### config.mk
export PLATFORM = ihp-sg13g2
export DESIGN_NAME = ws_array_sequencer
export DESIGN_NICKNAME = d
export VERILOG_FILES = /design/src/rtl/ws_seq_pkg.sv /design/src/rtl/ws_seq_valid_pipe.sv /design/src/rtl/ws_array_sequencer.sv
export SDC_FILE = /design/constraint.sdc
export NUM_CORES = 1
export LEC_CHECK = 0
export BUFFER_PORTS_ARGS = -buffer_cell sg13g2_buf_2
export CAP_MARGIN = 20
export CORE_AREA = 18 18 99 102
export CTS_CLUSTER_DIAMETER = 50
export DETAILED_ROUTE_END_ITERATION = 16
export DIE_AREA = 0 0 117 120
export GPL_TIMING_DRIVEN = 0
export PLACE_DENSITY = 0.86
export SETUP_SLACK_MARGIN = 0.3
export SYNTH_ARGS = -nofsm -noshare
export SYNTH_HDL_FRONTEND = slang
export SYNTH_SLANG_ARGS = --single-unit
export TNS_END_PERCENT = 100
### constraint.sdc
create_clock -name clk -period 3.1 [get_ports clk]
set_input_delay 0.62 -clock clk [delete_from_list [all_inputs] [get_ports clk]]
set_output_delay 0.62 -clock clk [all_outputs]
set_load 0.05 [all_outputs]
### src/rtl/ws_seq_pkg.sv
// Shared types and constants for the weight-stationary array sequencer.
// The perf counters are built only when WS_SEQ_PERF_CNT_EN is defined; this package provides their saturating helper.
package ws_seq_pkg;

    localparam int MAX_PIPE_LAT = 8;

    typedef enum logic [2:0] {
        IDLE    = 3'd0,
        LOAD    = 3'd1,
        COMPUTE = 3'd2,
        DRAIN   = 3'd3,
        DONE    = 3'd4
    } ws_seq_state_t;

    // Saturating 32-bit increment used by the perf counters.
    function automatic logic [31:0] sat_inc32(input logic [31:0] v);
        if (v == 32'hFFFF_FFFF) begin
            return v;
        end else begin
            return v + 32'd1;
        end
    endfunction

endpackage

### src/rtl/ws_seq_valid_pipe.sv
// Fixed-latency delay line for the array result-valid strobe, with an empty flag
// that tells the sequencer when every issued operand has emerged.
import ws_seq_pkg::*;

module ws_seq_valid_pipe #(
    parameter int LAT = 2
) (
    input  logic clk,
    input  logic rst,
    input  logic in_valid,
    output logic out_valid,
    output logic empty
);

    logic [LAT-1:0] pipe_r;

    // Shift one slot per cycle; slot LAT-1 is the strobe seen by the consumer.
    always_ff @(posedge clk) begin
        if (rst) begin
            pipe_r <= {LAT{1'b0}};
        end else begin
            pipe_r[0] <= in_valid;
            for (int i = 1; i < LAT; i++) begin
                pipe_r[i] <= pipe_r[i-1];
            end
        end
    end

    // Output strobe comes straight from the last register stage.
    always_comb begin
        out_valid = pipe_r[LAT-1];
        empty     = (pipe_r == {LAT{1'b0}});
    end

endmodule

### src/rtl/ws_array_sequencer.sv
// Job sequencer for a weight-stationary systolic array: loads ROWS weight rows,
// streams num_vec B vectors, drains the result pipe, then pulses done.
// Optional perf counters are enabled with the WS_SEQ_PERF_CNT_EN macro.
import ws_seq_pkg::*;

module ws_array_sequencer #(
    parameter int W        = 8,
    parameter int ROWS     = 4,
    parameter int COLS     = 4,
    parameter int VEC_W    = 8,
    parameter int PIPE_LAT = 2
) (
    input  logic                 clk,
    input  logic                 rst,
    input  logic                 start,
    input  logic [VEC_W-1:0]     num_vec,
    output logic                 busy,
    output logic                 done,
    input  logic                 w_valid,
    output logic                 w_ready,
    input  logic [COLS*W-1:0]    w_data,
    output logic [COLS*W-1:0]    arr_a_in,
    output logic                 arr_stationary,
    input  logic                 b_valid,
    output logic                 b_ready,
    input  logic [ROWS*W-1:0]    b_data,
    output logic [ROWS*W-1:0]    arr_b_in,
    output logic                 c_valid
`ifdef WS_SEQ_PERF_CNT_EN
    ,
    output logic [31:0]          perf_busy_cyc,
    output logic [31:0]          perf_stall_cyc
`endif
);

    localparam int CNT_W   = $clog2(ROWS + 1);
    localparam int EFF_LAT = (PIPE_LAT > MAX_PIPE_LAT) ? MAX_PIPE_LAT :
                             ((PIPE_LAT < 1) ? 1 : PIPE_LAT);
    localparam logic [CNT_W-1:0] LAST_BEAT = CNT_W'(ROWS - 1);
    localparam logic [CNT_W-1:0] FULL_CNT  = CNT_W'(ROWS);
    localparam logic [VEC_W-1:0] ONE_VEC   = VEC_W'(1);

    ws_seq_state_t      state_r;
    logic [CNT_W-1:0]   load_cnt_r;
    logic [VEC_W-1:0]   vec_left_r;
    logic               w_fire_s;
    logic               b_fire_s;
    logic               pipe_empty_s;

    // Handshake fires; gated by rst so the array sees nothing during reset.
    always_comb begin
        w_fire_s = w_ready & w_valid & ~rst;
        b_fire_s = b_ready & b_valid & ~rst;
    end

    // Array operands are presented in the accepting cycle and zeroed otherwise.
    always_comb begin
        arr_stationary = 1'b0;
        arr_a_in       = {(COLS*W){1'b0}};
        arr_b_in       = {(ROWS*W){1'b0}};
        if (w_fire_s) begin
            arr_stationary = 1'b1;
            arr_a_in       = w_data;
        end else begin
            arr_stationary = 1'b0;
            arr_a_in       = {(COLS*W){1'b0}};
        end
        if (b_fire_s) begin
            arr_b_in = b_data;
        end else begin
            arr_b_in = {(ROWS*W){1'b0}};
        end
    end

    ws_seq_valid_pipe #(
        .LAT (EFF_LAT)
    ) u_valid_pipe (
        .clk       (clk),
        .rst       (rst),
        .in_valid  (b_fire_s),
        .out_valid (c_valid),
        .empty     (pipe_empty_s)
    );

    // Job FSM; readies, busy and done are registered alongside the state.
    always_ff @(posedge clk) begin
        if (rst) begin
            state_r    <= IDLE;
            load_cnt_r <= {CNT_W{1'b0}};
            vec_left_r <= {VEC_W{1'b0}};
            busy       <= 1'b0;
            done       <= 1'b0;
            w_ready    <= 1'b0;
            b_ready    <= 1'b0;
        end else begin
            done <= 1'b0;
            case (state_r)
                IDLE: begin
                    if (start) begin
                        state_r    <= LOAD;
                        vec_left_r <= num_vec;
                        load_cnt_r <= {CNT_W{1'b0}};
                        busy       <= 1'b1;
                        w_ready    <= 1'b1;
                    end
                end
                LOAD: begin
                    if (w_fire_s) begin
                        if (load_cnt_r == LAST_BEAT) begin
                            load_cnt_r <= FULL_CNT;
                            w_ready    <= 1'b0;
                            if (vec_left_r == {VEC_W{1'b0}}) begin
                                state_r <= DONE;
                                done    <= 1'b1;
                            end else begin
                                state_r <= COMPUTE;
                                b_ready <= 1'b1;
                            end
                        end else begin
                            load_cnt_r <= load_cnt_r + CNT_W'(1);
                        end
                    end
                end
                COMPUTE: begin
                    if (b_fire_s) begin
                        vec_left_r <= vec_left_r - ONE_VEC;
                        if (vec_left_r == ONE_VEC) begin
                            b_ready <= 1'b0;
                            state_r <= DRAIN;
                        end
                    end
                end
                DRAIN: begin
                    if (pipe_empty_s) begin
                        state_r <= DONE;
                        done    <= 1'b1;
                    end
                end
                DONE: begin
                    state_r <= IDLE;
                    busy    <= 1'b0;
                end
                default: begin
                    state_r <= IDLE;
                    busy    <= 1'b0;
                    w_ready <= 1'b0;
                    b_ready <= 1'b0;
                end
            endcase
        end
    end

`ifdef WS_SEQ_PERF_CNT_EN
    logic stall_s;

    // A stall is an open ready with nothing offered on the matching stream.
    always_comb begin
        stall_s = (w_ready & ~w_valid) | (b_ready & ~b_valid);
    end

    // Saturating perf counters, restarted by each accepted job.
    always_ff @(posedge clk) begin
        if (rst) begin
            perf_busy_cyc  <= 32'd0;
            perf_stall_cyc <= 32'd0;
        end else if ((state_r == IDLE) && start) begin
            perf_busy_cyc  <= 32'd0;
            perf_stall_cyc <= 32'd0;
        end else begin
            if (busy) begin
                perf_busy_cyc <= sat_inc32(perf_busy_cyc);
            end
            if (stall_s) begin
                perf_stall_cyc <= sat_inc32(perf_stall_cyc);
            end
        end
    end
`endif

endmodule

==> impl_metrics.prom, run 1 <==
# TYPE chip_impl_metric gauge
chip_impl_info{name="run_status",value="finished clean"} 1
chip_impl_metric{name="cts.path.max_buffers",unit=""} 2
chip_impl_metric{name="cp.depth",unit=""} 8
chip_impl_metric{name="design.portCount",unit=""} 147
chip_impl_metric{name="remaining_design_rule_violation_count",unit=""} 0
chip_impl_metric{name="period_share",unit=""} 0.764
chip_impl_metric{name="tns_setup",unit="ns"} 0
chip_impl_metric{name="synth_seq_area_share",unit=""} 0.345
chip_impl_metric{name="post_cts_resized",unit=""} 0
chip_impl_metric{name="post-dp-hpwl",unit="mm"} 8.06
chip_impl_metric{name="timing.max_slew.rel_slack",unit=""} 0.893
chip_impl_metric{name="detail_route.first_pass.iterations",unit=""} 4
chip_impl_metric{name="synthesis.area",unit="mm2"} 0.00284
chip_impl_metric{name="report.power.total",unit="mW"} 0.634
chip_impl_metric{name="final_layout_size_suffix_gt1_frac",unit=""} 0.401
chip_impl_metric{name="die_area",unit="mm2"} 0.0140
chip_impl_metric{name="timing.final.setup_violations",unit=""} 0
chip_impl_info{name="root_buffer_cell",value="buf_4"} 1
chip_impl_metric{name="initial_core_util",unit=""} 0.444
chip_impl_metric{name="fanout_violations",unit=""} 0
chip_impl_info{name="critPathTopFamily",value="buffers and inverters"} 1
chip_impl_metric{name="detail_route.wl_per_cell",unit="um"} 22.7
chip_impl_info{name="setup_repair_after_global_routing_missed_its_margin",value="false"} 1
chip_impl_metric{name="grt_overflow_total",unit=""} 0
chip_impl_metric{name="postSynthRegisterBits",unit=""} 20
chip_impl_metric{name="wirelength",unit="mm"} 9.06
chip_impl_metric{name="largest_stage_delay_on_the_critical_path",unit="ns"} 0.24
chip_impl_metric{name="route.metal4.wl",unit="um"} 248
chip_impl_metric{name="gpl.final_weighted_congestion",unit=""} 0.588
chip_impl_metric{name="post_dp_cell_area",unit="mm2"} 0.00439
chip_impl_metric{name="clock_sink_count",unit=""} 20
chip_impl_metric{name="avgViaCountPerCell",unit=""} 4.96
chip_impl_metric{name="worst_clock_skew",unit="ns"} 0.00503
chip_impl_metric{name="synthesis.area_per_instance",unit="um2"} 13.0
chip_impl_metric{name="crit_path_max_fanout",unit=""} 8
chip_impl_info{name="tritoncts_clock_tree",value="done"} 1
chip_impl_metric{name="detail_route.wirelength.metal2",unit="mm"} 5.40
chip_impl_metric{name="worst_ep_arrival_time",unit="ns"} 1.75
chip_impl_metric{name="power_leakage",unit="nW"} 152
chip_impl_metric{name="largest_net_degree_at_the_start_of_global_routing",unit=""} 9
chip_impl_metric{name="route.metal3.wl",unit="mm"} 3.39
chip_impl_metric{name="cts_hold_buf",unit=""} 0
chip_impl_metric{name="dieHeight",unit="um"} 120
chip_impl_metric{name="cp.buffers_inverters",unit=""} 6
chip_impl_metric{name="first_global_vias",unit=""} 1892
chip_impl_info{name="path_common_cell",value="buf_1"} 1
chip_impl_metric{name="core",unit="mm2"} 0.00640
chip_impl_metric{name="final_area",unit="mm2"} 0.00446
chip_impl_metric{name="critPathRequiredTime",unit="ns"} 2.48
chip_impl_metric{name="via_count",unit=""} 1980
chip_impl_info{name="top_layer",value="Metal5"} 1
chip_impl_info{name="post_synthesis_cell_type_with_the_largest_combined_area",value="dfrbpq_1"} 1
chip_impl_info{name="crit_path_cell_trace",value="buf_2 > buf_1 > buf_1 > nor2_1 > buf_1 > buf_1 > and2_1 > buf_2"} 1
chip_impl_metric{name="cts.clk_slew.worst_paths",unit="ns"} 0.04
chip_impl_metric{name="place.detailed.instances",unit=""} 394
chip_impl_metric{name="maxcap_viol_count",unit=""} 0
chip_impl_metric{name="fmaxAchievable",unit="GHz"} 0.422
chip_impl_metric{name="die_x",unit="um"} 117
chip_impl_metric{name="hold_viol",unit=""} 0
chip_impl_metric{name="report.final.slew_viol_count",unit=""} 0
chip_impl_metric{name="yosys.area.top_type_share",unit=""} 0.345
chip_impl_metric{name="number_of_buffers_added_on_ports",unit=""} 146
chip_impl_metric{name="cts_setup_buffers",unit=""} 0
chip_impl_metric{name="worst_slew_pin_slew",unit="ns"} 0.269
chip_impl_metric{name="core_rows",unit=""} 21
chip_impl_info{name="final_common_cell",value="buf_2"} 1
chip_impl_metric{name="yosys.cell_types.count",unit=""} 29
chip_impl_info{name="critPathLaunchType",value="input port"} 1
chip_impl_metric{name="layout-area-overhead-vs-synth",unit="%"} 56.8
chip_impl_info{name="timing_worst_setup_path_type",value="in2out"} 1
chip_impl_metric{name="yosys_warn_count",unit=""} 1
chip_impl_metric{name="grt_antenna_before_repair",unit=""} 0
chip_impl_info{name="synth_area_leaders",value="dfrbpq_1 (34%), and2_1 (21%), nor2_1 (5.1%), a21oi_1 (4.8%), o21ai_1 (3.8%)"} 1
chip_impl_metric{name="drt_iter0_drc",unit=""} 117
chip_impl_info{name="hold_path_class",value="reg2reg"} 1
chip_impl_metric{name="clock_latency",unit="ns"} 0.19
chip_impl_metric{name="syn_inst",unit=""} 218
chip_impl_metric{name="n_tap_cell",unit=""} 0
chip_impl_metric{name="grt.total_usage",unit=""} 0.0853
chip_impl_metric{name="r2r.worst_path.cells",unit=""} 8
chip_impl_metric{name="power_per_cell_area",unit="mW/mm2"} 142
chip_impl_info{name="layout_common_cells",value="buf_2 (148), and2_1 (67), buf_1 (21)"} 1
chip_impl_metric{name="first_pass_grt_wire_length",unit="mm"} 13.1
chip_impl_metric{name="cts-buffers-inserted",unit=""} 5
chip_impl_metric{name="htree_num_levels",unit=""} 2
chip_impl_info{name="worst_path_max_delay_cell",value="nor2_1"} 1
chip_impl_metric{name="final_period_minus_worst_setup_slack",unit="ns"} 2.37
chip_impl_metric{name="irDropWorstVdd",unit="V"} 0.00167
chip_impl_metric{name="final_standard_cell_count_with_taps_included_and_fillers_excluded",unit=""} 399
chip_impl_metric{name="antenna_left",unit=""} 0
chip_impl_metric{name="nets",unit=""} 478
chip_impl_info{name="setup_crit_end_kind",value="output port"} 1
chip_impl_metric{name="number_of_cells_on_the_worst_hold_path",unit=""} 1
chip_impl_metric{name="antenna-diode-count",unit=""} 0
synth_stat cells:
cell type / n
a21o_1: 1
a21oi_1: 15
a221oi_1: 2
a22oi_1: 8
and2_1: 67
buf_1: 10
buf_16: 1
buf_2: 2
buf_8: 1
dfrbpq_1: 20
inv_1: 7
mux2_1: 5
nand2_1: 12
nand2b_1: 3
nand2b_2: 1
nand3_1: 5
nand4_1: 1
nor2_1: 20
nor2_2: 2
nor2b_1: 9
nor3_1: 3
nor3_2: 1
nor4_1: 3
nor4_2: 1
o21ai_1: 12
or2_1: 3
or3_1: 1
or4_1: 1
tiehi: 1
per-stage QoR:
stage,setup WS [ns],hold WS [ns],util
2_1_floorplan,0.961,0.258,-
3_3_place_gp,0.880,0.268,0.673
3_5_place_dp,0.700,0.272,0.685
4_1_cts,0.694,0.284,0.696
5_1_grt,0.576,0.295,0.696
6_report,0.731,0.279,0.696
worst paths after layout:
check / from / to / slack (ns)
max reg2reg: state_r[0] / vec_left_r[0] / 1.76
min: u_valid_pipe.pipe_r[0] / u_valid_pipe.pipe_r[1] / 0.28
min reg2reg: u_valid_pipe.pipe_r[0] / u_valid_pipe.pipe_r[1] / 0.28
max: rst / arr_a_in[21] / 0.73
layer usage:
metal / vias to the layer above / track usage
Metal4: 2 / 0
Metal2: 847 / 0.245
Metal3: 53 / 0.115
Metal1: 1078 / -
Metal5: - / 0
state kept, by name, indices dropped and copies added, names as in the netlist:
signal               count
b_ready                  1
busy                     1
u_valid_pipe.pipe_r      2
load_cnt_r               3
state_r                  3
w_ready                  1
vec_left_r               8
done                     1
cell type report:
type,instances,area [um2]
flip-flops and latches,20,980
multi-input cells,176,1660
plain buffers,14,160
repair buffers,157,1400
tie cells,20,145
fillers,334,1940
inverters,7,38.1
clock buffers,5,72.6
worst reg2reg max path, stage delays in order, from the launching register on:
cell,delay (ns)
dfrbpq_1,0.21
buf_16,0.09
buf_1,0.14
nand2b_2,0.17
nor4_2,0.20
or2_1,0.14
buf_8,0.08
o21ai_1,0.04
a221oi_1,0.14
cell families (layout without fill, tap and decap cells):
kind of cell	after synthesis	count (layout)	share of synthesized area
flops	20	20	0.345
simple gates	133	133	0.420
mux	5	5	0.0319
buf+inv	21	183	0.0696
compound gates	38	38	0.131
other cells	1	20	0.00255
power breakdown:
group          internal [mW]  total [mW]  switching, mW
Clock                 0.0593       0.116         0.0568
Sequential             0.364       0.371        0.00678
Combinational         0.0670       0.147         0.0801
Total                  0.491       0.634          0.144
Power figures use the tool's default switching activity.
==> inputs of run 2 (changes only) <==
--- a/config.mk
+++ b/config.mk
@@ -5,14 +5,15 @@
 export SDC_FILE = /design/constraint.sdc
 export NUM_CORES = 1
 export LEC_CHECK = 0
+export ABC_AREA = 1
 export BUFFER_PORTS_ARGS = -buffer_cell sg13g2_buf_2
 export CAP_MARGIN = 20
-export CORE_AREA = 18 18 99 102
+export CORE_AREA = 18 18 107 110
 export CTS_CLUSTER_DIAMETER = 50
 export DETAILED_ROUTE_END_ITERATION = 16
-export DIE_AREA = 0 0 117 120
+export DIE_AREA = 0 0 125 128
 export GPL_TIMING_DRIVEN = 0
-export PLACE_DENSITY = 0.86
+export PLACE_DENSITY = 0.77
 export SETUP_SLACK_MARGIN = 0.3
 export SYNTH_ARGS = -nofsm -noshare
 export SYNTH_HDL_FRONTEND = slang
==> constraint.sdc (replaced) <==
create_clock -name clk -period 2.1 [get_ports clk]
set_input_delay 0.42 -clock clk [delete_from_list [all_inputs] [get_ports clk]]
set_output_delay 0.42 -clock clk [all_outputs]
set_load 0.05 [all_outputs]
==> impl_metrics.prom, run 2 <==
# TYPE chip_impl_metric gauge
chip_impl_info{name="run_status",value="finished clean"} 1
chip_impl_metric{name="yosys.area.top_type_share",unit=""} 0.338
chip_impl_info{name="crit_path_cell_trace",value="buf_2 > inv_4 > nand3_1 > buf_4 > buf_1 > buf_1 > nor2b_1 > buf_2"} 1
chip_impl_metric{name="metal2_usage",unit=""} 0.217
chip_impl_metric{name="layout-area-overhead-vs-synth",unit="%"} 56.0
chip_impl_metric{name="netSwitchingPower",unit="mW"} 0.707
chip_impl_metric{name="p_int",unit="mW"} 1.11
chip_impl_metric{name="hold_viol",unit=""} 0
chip_impl_metric{name="r2r.worst_path.cells",unit=""} 13
chip_impl_metric{name="crit_path_max_fanout",unit=""} 8
chip_impl_metric{name="timing.reg2reg.setup_slack",unit="ns"} 0.58
chip_impl_metric{name="first_pass_grt_wire_length",unit="mm"} 13.4
chip_impl_metric{name="final_layout_size_suffix_gt1_frac",unit=""} 0.411
chip_impl_info{name="synth.most_common_cell",value="nor2b_1"} 1
chip_impl_metric{name="maxcap_viol_count",unit=""} 0
chip_impl_metric{name="wirelength",unit="mm"} 9.09
chip_impl_info{name="setup_crit_end_kind",value="output port"} 1
chip_impl_metric{name="final_period_minus_worst_setup_slack",unit="ns"} 1.65
chip_impl_info{name="hold_path_class",value="reg2reg"} 1
chip_impl_metric{name="first_global_vias",unit=""} 1983
chip_impl_metric{name="grt_overflow_total",unit=""} 0
chip_impl_metric{name="syn_inst",unit=""} 240
chip_impl_info{name="worst_path_max_delay_cell",value="buf_2"} 1
chip_impl_info{name="setup_repair_after_global_routing_missed_its_margin",value="false"} 1
chip_impl_metric{name="multi_input_comb_area",unit="mm2"} 0.00170
chip_impl_metric{name="post_cts_resized",unit=""} 0
chip_impl_metric{name="combinationalPowerShare",unit=""} 0.514
chip_impl_metric{name="die_x",unit="um"} 125
chip_impl_metric{name="via_count",unit=""} 1958
chip_impl_info{name="root_buffer_cell",value="buf_4"} 1
chip_impl_info{name="crit_startpoint",value="rst"} 1
chip_impl_info{name="reg.largest.list",value="vec_left_r (8), load_cnt_r (3), state_r (3)"} 1
chip_impl_metric{name="yosys.cell_types.count",unit=""} 27
chip_impl_metric{name="power_per_cell_area",unit="mW/mm2"} 401
chip_impl_metric{name="die_area",unit="mm2"} 0.0160
chip_impl_metric{name="avgViaCountPerCell",unit=""} 4.65
chip_impl_metric{name="n_tap_cell",unit=""} 0
chip_impl_metric{name="report.final.slew_viol_count",unit=""} 0
chip_impl_metric{name="timing.max_slew.rel_slack",unit=""} 0.920
chip_impl_info{name="final_common_cell",value="buf_2"} 1
chip_impl_metric{name="antenna_left",unit=""} 0
chip_impl_metric{name="synthesis.area",unit="mm2"} 0.00290
chip_impl_metric{name="fmaxAchievable",unit="GHz"} 0.605
chip_impl_metric{name="irDropWorstVdd",unit="V"} 0.00358
chip_impl_info{name="reg2reg_to",value="vec_left_r[5]"} 1
chip_impl_metric{name="cts.path.max_buffers",unit=""} 2
chip_impl_metric{name="netSwitchingFraction",unit=""} 0.389
chip_impl_info{name="synth_ff_type",value="dfrbpq_1"} 1
chip_impl_metric{name="core",unit="mm2"} 0.00801
chip_impl_info{name="tritoncts_clock_tree",value="done"} 1
chip_impl_metric{name="gpl.final_weighted_congestion",unit=""} 0.619
chip_impl_metric{name="cts_setup_buffers",unit=""} 0
chip_impl_metric{name="number_of_cells_on_the_worst_hold_path",unit=""} 1
chip_impl_metric{name="critPathRequiredTime",unit="ns"} 1.68
chip_impl_metric{name="postSynthRegisterBits",unit=""} 20
chip_impl_info{name="synth_area_leaders",value="dfrbpq_1 (34%), nor2b_1 (23%), nor2_1 (7.3%), nand2_1 (7.0%), a21oi_1 (5.0%)"} 1
chip_impl_metric{name="antenna-diode-count",unit=""} 0
chip_impl_info{name="layer_with_the_highest_usage",value="Metal2"} 1
chip_impl_metric{name="nets",unit=""} 500
chip_impl_metric{name="tns_setup",unit="ns"} 0
chip_impl_info{name="critPathTopFamily",value="buffers and inverters"} 1
chip_impl_metric{name="p_clk_frac",unit=""} 0.094
chip_impl_info{name="critPathLaunchType",value="input port"} 1
chip_impl_metric{name="largest_stage_delay_on_the_critical_path",unit="ns"} 0.17
chip_impl_metric{name="dieHeight",unit="um"} 128
chip_impl_metric{name="yosys_warn_count",unit=""} 1
chip_impl_metric{name="share_seq_of_total_power",unit=""} 0.392
chip_impl_metric{name="worst_ep_arrival_time",unit="ns"} 1.23
chip_impl_metric{name="worst_clock_skew",unit="ns"} 0.00345
chip_impl_info{name="yosys-top-cells-count",value="nor2b_1 (72), nor2_1 (29), nand2_1 (28)"} 1
chip_impl_metric{name="design.portCount",unit=""} 147
chip_impl_metric{name="number_of_flip_flops_under_the_largest_register_name",unit=""} 8
chip_impl_metric{name="drt_iter0_drc",unit=""} 74
chip_impl_metric{name="cts-buffers-inserted",unit=""} 5
chip_impl_metric{name="synthesis.area_per_instance",unit="um2"} 12.1
chip_impl_metric{name="sequential_cell_area",unit="um2"} 980
chip_impl_info{name="timing_worst_setup_path_type",value="in2out"} 1
chip_impl_info{name="holdCritStartpoint",value="u_valid_pipe.pipe_r[0]"} 1
chip_impl_info{name="layout_common_cells",value="buf_2 (146), nor2b_1 (72), nand2_1 (28), nor2_1 (28)"} 1
chip_impl_metric{name="metal3_usage",unit=""} 0.105
chip_impl_info{name="post_synthesis_cell_type_with_the_largest_combined_area",value="dfrbpq_1"} 1
chip_impl_metric{name="clock_sink_count",unit=""} 20
chip_impl_metric{name="cts_hold_buf",unit=""} 0
chip_impl_metric{name="grt.total_usage",unit=""} 0.0764
chip_impl_metric{name="worst_slew_pin_slew",unit="ns"} 0.202
chip_impl_metric{name="initial_core_util",unit=""} 0.362
chip_impl_info{name="origin_of_the_critical_flop_to_flop_path",value="state_r[0]"} 1
chip_impl_metric{name="core_rows",unit=""} 24
chip_impl_metric{name="htree_num_levels",unit=""} 2
chip_impl_metric{name="clock_latency",unit="ns"} 0.19
chip_impl_metric{name="report.power.total",unit="mW"} 1.82
chip_impl_info{name="regMostFlops",value="vec_left_r"} 1
chip_impl_info{name="hold_path_end",value="u_valid_pipe.pipe_r[1]"} 1
chip_impl_metric{name="cp.buffers_inverters",unit=""} 6
chip_impl_metric{name="period_share",unit=""} 0.787
chip_impl_metric{name="grt_antenna_before_repair",unit=""} 0
chip_impl_metric{name="largest_net_degree_at_the_start_of_global_routing",unit=""} 9
chip_impl_metric{name="layout.filler_cells",unit=""} 504
chip_impl_metric{name="synth_seq_area_share",unit=""} 0.338
chip_impl_metric{name="fanout_violations",unit=""} 0
chip_impl_metric{name="detail_route.wl_per_cell",unit="um"} 21.6
chip_impl_metric{name="power_leakage",unit="nW"} 238
chip_impl_metric{name="remaining_design_rule_violation_count",unit=""} 0
chip_impl_metric{name="cts.clk_slew.worst_paths",unit="ns"} 0.04
chip_impl_metric{name="post-dp-hpwl",unit="mm"} 8.04
chip_impl_metric{name="gr-usage-metal4",unit=""} 0
chip_impl_metric{name="number_of_buffers_added_on_ports",unit=""} 146
chip_impl_metric{name="timing.final.setup_violations",unit=""} 0
chip_impl_metric{name="detail_route.first_pass.iterations",unit=""} 4
run 2: changes by cell type after synthesis, sizes merged, moves of 5 or more:
cell and delta:
a22oi -7, and2 -65, inv +10, mux2 -5, nand2 +19, nor2 +8, nor2b +64, nor3 +6
run 2: stage by stage:
| step | utilization | setup slack, ns | cell area [um2] | hold slack (ns) | instances |
|---|---|---|---|---|---|
| 2_1_floorplan | - | 0.335 | 3040 | 0.258 | 259 |
| 3_3_place_gp | 0.545 | 0.449 | 4370 | 0.265 | 405 |
| 3_5_place_dp | 0.555 | 0.362 | 4450 | 0.274 | 416 |
| 4_1_cts | 0.564 | 0.352 | 4520 | 0.286 | 421 |
| 5_1_grt | 0.565 | 0.338 | 4530 | 0.304 | 421 |
| 6_report | 0.565 | 0.447 | 4530 | 0.284 | 421 |
run 2: final cells by class:
| type | instances | area share |
|---|---|---|
| timing repair buffer | 157 | 0.311 |
| tie | 20 | 0.0321 |
| clock buffer | 5 | 0.0160 |
| multi-input combinational | 191 | 0.375 |
| sequential | 20 | 0.216 |
| inverter | 17 | 0.0244 |
| buffer | 11 | 0.0248 |
run 2: logic make-up after synthesis:
logic type,count (synthesis),share of synthesized area
and+or+nand+nor,159,0.479
DFF,20,0.338
AOI/OAI and AO/OA,31,0.0994
other,1,0.00250
buffers and inverters,28,0.0763
xor gates and xnor gates,1,0.00500
run 2: power by group through the flow:
stage	sequential [mW]	combinational, mW	clock (mW)
final	0.711	0.934	0.171
after global routing	0.722	1.03	0.194
after CTS	0.712	0.936	0.178
after detailed placement	0.719	0.932	0
after global placement	0.715	0.894	0
after floorplan	0.737	0.666	0
run 2: routing by layer:
metal	wire length (um)	share of wire	up-vias
Metal5	0	0	-
Metal4	53	0.0058	0
Metal3	3370	0.37	12
Metal2	5670	0.62	832
Metal1	-	-	1114
run 2: worst max path at each step:
stage	depth (start not counted)	to
3_5_place_dp	7	arr_a_in[12]
2_1_floorplan	5	arr_a_in[10]
5_1_grt	7	arr_a_in[12]
4_1_cts	7	arr_a_in[12]
3_3_place_gp	6	arr_a_in[12]
6_report	8	arr_b_in[13]
==> inputs of run 3 (changes only) <==
==> constraint.sdc (replaced) <==
create_clock -name clk -period 1.4 [get_ports clk]
set_input_delay 0.28 -clock clk [delete_from_list [all_inputs] [get_ports clk]]
set_output_delay 0.28 -clock clk [all_outputs]
set_load 0.05 [all_outputs]
==> impl_metrics.prom, run 3 (synthesis gave the netlist of run 2 again) <==
# TYPE chip_impl_metric gauge
chip_impl_metric{name="irDropWorstVdd",unit="V"} 0.00581
chip_impl_metric{name="timing.reg2reg.setup_slack",unit="ns"} 0.18
chip_impl_metric{name="cts.path.max_buffers",unit=""} 2
chip_impl_metric{name="die_area",unit="mm2"} 0.0160
chip_impl_info{name="layout_common_cells",value="buf_2 (89), buf_8 (79), nor2b_2 (68), buf_1 (46), tiehi (20)"} 1
chip_impl_metric{name="p_int",unit="mW"} 2.38
chip_impl_metric{name="place_worst_setup_slack",unit="ns"} -0.118
chip_impl_metric{name="fanout_violations",unit=""} 0
chip_impl_info{name="critPathLaunchType",value="flop"} 1
chip_impl_info{name="regMostFlops",value="vec_left_r"} 1
chip_impl_metric{name="gpl.final_weighted_congestion",unit=""} 0.605
chip_impl_metric{name="clock_sink_count",unit=""} 20
chip_impl_metric{name="share_seq_of_total_power",unit=""} 0.274
chip_impl_metric{name="hold_viol",unit=""} 0
chip_impl_metric{name="design.portCount",unit=""} 147
chip_impl_metric{name="htree_num_levels",unit=""} 2
chip_impl_metric{name="first_pass_grt_wire_length",unit="mm"} 19.0
chip_impl_metric{name="clock_latency",unit="ns"} 0.20
chip_impl_info{name="run_status",value="finished clean"} 1
chip_impl_metric{name="worst_ep_arrival_time",unit="ns"} 0.96
chip_impl_metric{name="detail_route.wirelength.metal2",unit="mm"} 7.54
chip_impl_metric{name="fmaxAchievable",unit="GHz"} 0.807
chip_impl_metric{name="layout-area-overhead-vs-synth",unit="%"} 137
chip_impl_metric{name="combinationalPowerShare",unit=""} 0.653
chip_impl_metric{name="post-dp-hpwl",unit="mm"} 8.30
chip_impl_metric{name="dieHeight",unit="um"} 128
chip_impl_metric{name="worst_clock_skew",unit="ns"} 0.00468
chip_impl_metric{name="final_core_utilization",unit=""} 0.858
chip_impl_info{name="reg.largest.list",value="vec_left_r (8), load_cnt_r (3), state_r (3)"} 1
chip_impl_metric{name="grt_antenna_before_repair",unit=""} 0
chip_impl_metric{name="detail_route.wl_per_cell",unit="um"} 30.5
chip_impl_metric{name="p_clk_frac",unit=""} 0.073
chip_impl_metric{name="antenna_left",unit=""} 0
chip_impl_metric{name="initial_core_util",unit=""} 0.362
chip_impl_metric{name="timing.max_slew.rel_slack",unit=""} 0.911
chip_impl_metric{name="crit_path_max_fanout",unit=""} 8
chip_impl_info{name="setup_crit_end_kind",value="output port"} 1
chip_impl_metric{name="cts-buffers-inserted",unit=""} 5
chip_impl_metric{name="drt_iter0_drc",unit=""} 228
chip_impl_metric{name="largest_net_degree_at_the_start_of_global_routing",unit=""} 9
chip_impl_metric{name="grt_overflow_total",unit=""} 0
chip_impl_metric{name="maxcap_viol_count",unit=""} 0
chip_impl_info{name="tritoncts_clock_tree",value="done"} 1
chip_impl_info{name="timing_worst_setup_path_type",value="reg2out"} 1
chip_impl_metric{name="grt.total_usage",unit=""} 0.112
chip_impl_metric{name="netSwitchingPower",unit="mW"} 1.56
chip_impl_metric{name="first_global_vias",unit=""} 2372
chip_impl_metric{name="wirelength",unit="mm"} 14.6
chip_impl_metric{name="power_leakage",unit="nW"} 185
chip_impl_metric{name="period_share",unit=""} 0.885
chip_impl_metric{name="layout.filler_cells",unit=""} 226
chip_impl_metric{name="number_of_flip_flops_under_the_largest_register_name",unit=""} 8
chip_impl_metric{name="route.metal4.wl",unit="mm"} 1.21
chip_impl_metric{name="final_layout_size_suffix_gt1_frac",unit=""} 0.639
chip_impl_metric{name="power_per_cell_area",unit="mW/mm2"} 574
chip_impl_metric{name="final_period_minus_worst_setup_slack",unit="ns"} 1.24
chip_impl_metric{name="route.metal3.wl",unit="mm"} 5.83
chip_impl_metric{name="n_tap_cell",unit=""} 0
chip_impl_metric{name="timing.final.setup_violations",unit=""} 0
chip_impl_info{name="hold_path_class",value="in2reg"} 1
chip_impl_metric{name="report.final.slew_viol_count",unit=""} 0
chip_impl_info{name="root_buffer_cell",value="buf_4"} 1
chip_impl_metric{name="via_count",unit=""} 2640
chip_impl_metric{name="detail_route.first_pass.iterations",unit=""} 4
chip_impl_metric{name="die_x",unit="um"} 125
chip_impl_metric{name="core",unit="mm2"} 0.00801
chip_impl_metric{name="number_of_buffers_added_on_ports",unit=""} 146
chip_impl_info{name="final_common_cell",value="buf_2"} 1
chip_impl_metric{name="fin_ws",unit="ns"} 0.161
chip_impl_metric{name="critPathRequiredTime",unit="ns"} 1.12
chip_impl_metric{name="remaining_design_rule_violation_count",unit=""} 0
chip_impl_metric{name="antenna-diode-count",unit=""} 0
chip_impl_metric{name="avgViaCountPerCell",unit=""} 5.51
chip_impl_metric{name="cts.clk_slew.worst_paths",unit="ns"} 0.04
chip_impl_metric{name="nets",unit=""} 556
chip_impl_metric{name="worst_slew_pin_slew",unit="ns"} 0.223
chip_impl_info{name="setup_repair_after_global_routing_missed_its_margin",value="true"} 1
chip_impl_metric{name="core_rows",unit=""} 24
chip_impl_metric{name="netSwitchingFraction",unit=""} 0.395
## run 3: cell types whose count changed in the layout (fill, tap and decap cells not counted), moves of 7 or more
cell / delta
buf_16: +9
a21oi_1: -7
buf_8: +78
a21oi_2: +7
nor2_2: +9
nor2b_2: +67
buf_1: +28
nor2b_1: -67
nand2_2: +11
buf_2: -57
nand2_1: -11
nor2_1: -9
## run 3: area by class of cell
type	count	area [um2]	area share
Timing Repair Buffer	213	3220	0.468
Multi-Input combinational cell	191	2070	0.302
Sequential cell	20	989	0.144
Buffer	11	225	0.0327
Tie cell	20	145	0.0211
Inverter	17	134	0.0195
Clock buffer	7	87.1	0.0127
## run 3: layer usage
layer   vias to the layer above  share of wire  track usage
Metal5                        -         0.0010            0
Metal4                        2          0.083      0.00487
Metal3                      172           0.40        0.158
Metal2                     1235           0.52        0.307
Metal1                     1231              -            -
## run 3: through the flow
stage | instance area (um2) | setup TNS [ns] | cells | total power [mW] | hold slack (ns)
finish | 6870 | 0 | 479 | 3.94 | 0.224
global route | 6870 | 0 | 479 | 4.12 | 0.212
CTS | 6410 | 0 | 456 | 3.39 | 0.216
detailed placement | 4750 | -0.885 | 416 | 2.57 | 0.275
global placement | 4670 | 0 | 405 | 2.50 | 0.269
floorplan | 3350 | 0 | 259 | 2.18 | 0.258
## run 3: power groups by stage
stage	sequential, mW	combinational, mW	clock (mW)
2_1_floorplan	1.11	1.07	0
5_1_grt	1.09	2.71	0.319
6_report	1.08	2.57	0.288
3_3_place_gp	1.08	1.43	0
3_5_place_dp	1.08	1.49	0
4_1_cts	1.07	2.03	0.290
## run 3: critical path, stage by stage, from the launching register on
cell      delay, ns
dfrbpq_2       0.19
nand2_2        0.05
nor2_2         0.10
inv_4          0.07
buf_8          0.09
buf_16         0.08
nor2b_2        0.08
buf_8          0.11
## run 3: final timing paths
check | startpoint | end | depth (start not counted)
max | w_ready | arr_a_in[13] | 7
min | rst | state_r[2] | 2
max reg2reg | w_ready | done | 10
min reg2reg | u_valid_pipe.pipe_r[0] | u_valid_pipe.pipe_r[1] | 1
## run 3: what timing repair did
action | 4_1_cts | 5_1_grt
setup buffers | 33 | 23
pin swaps | 9 | 14
gates resized for setup | 183 | 48
hold buffers | 0 | 0
setup endpoints to repair | 81 | 81
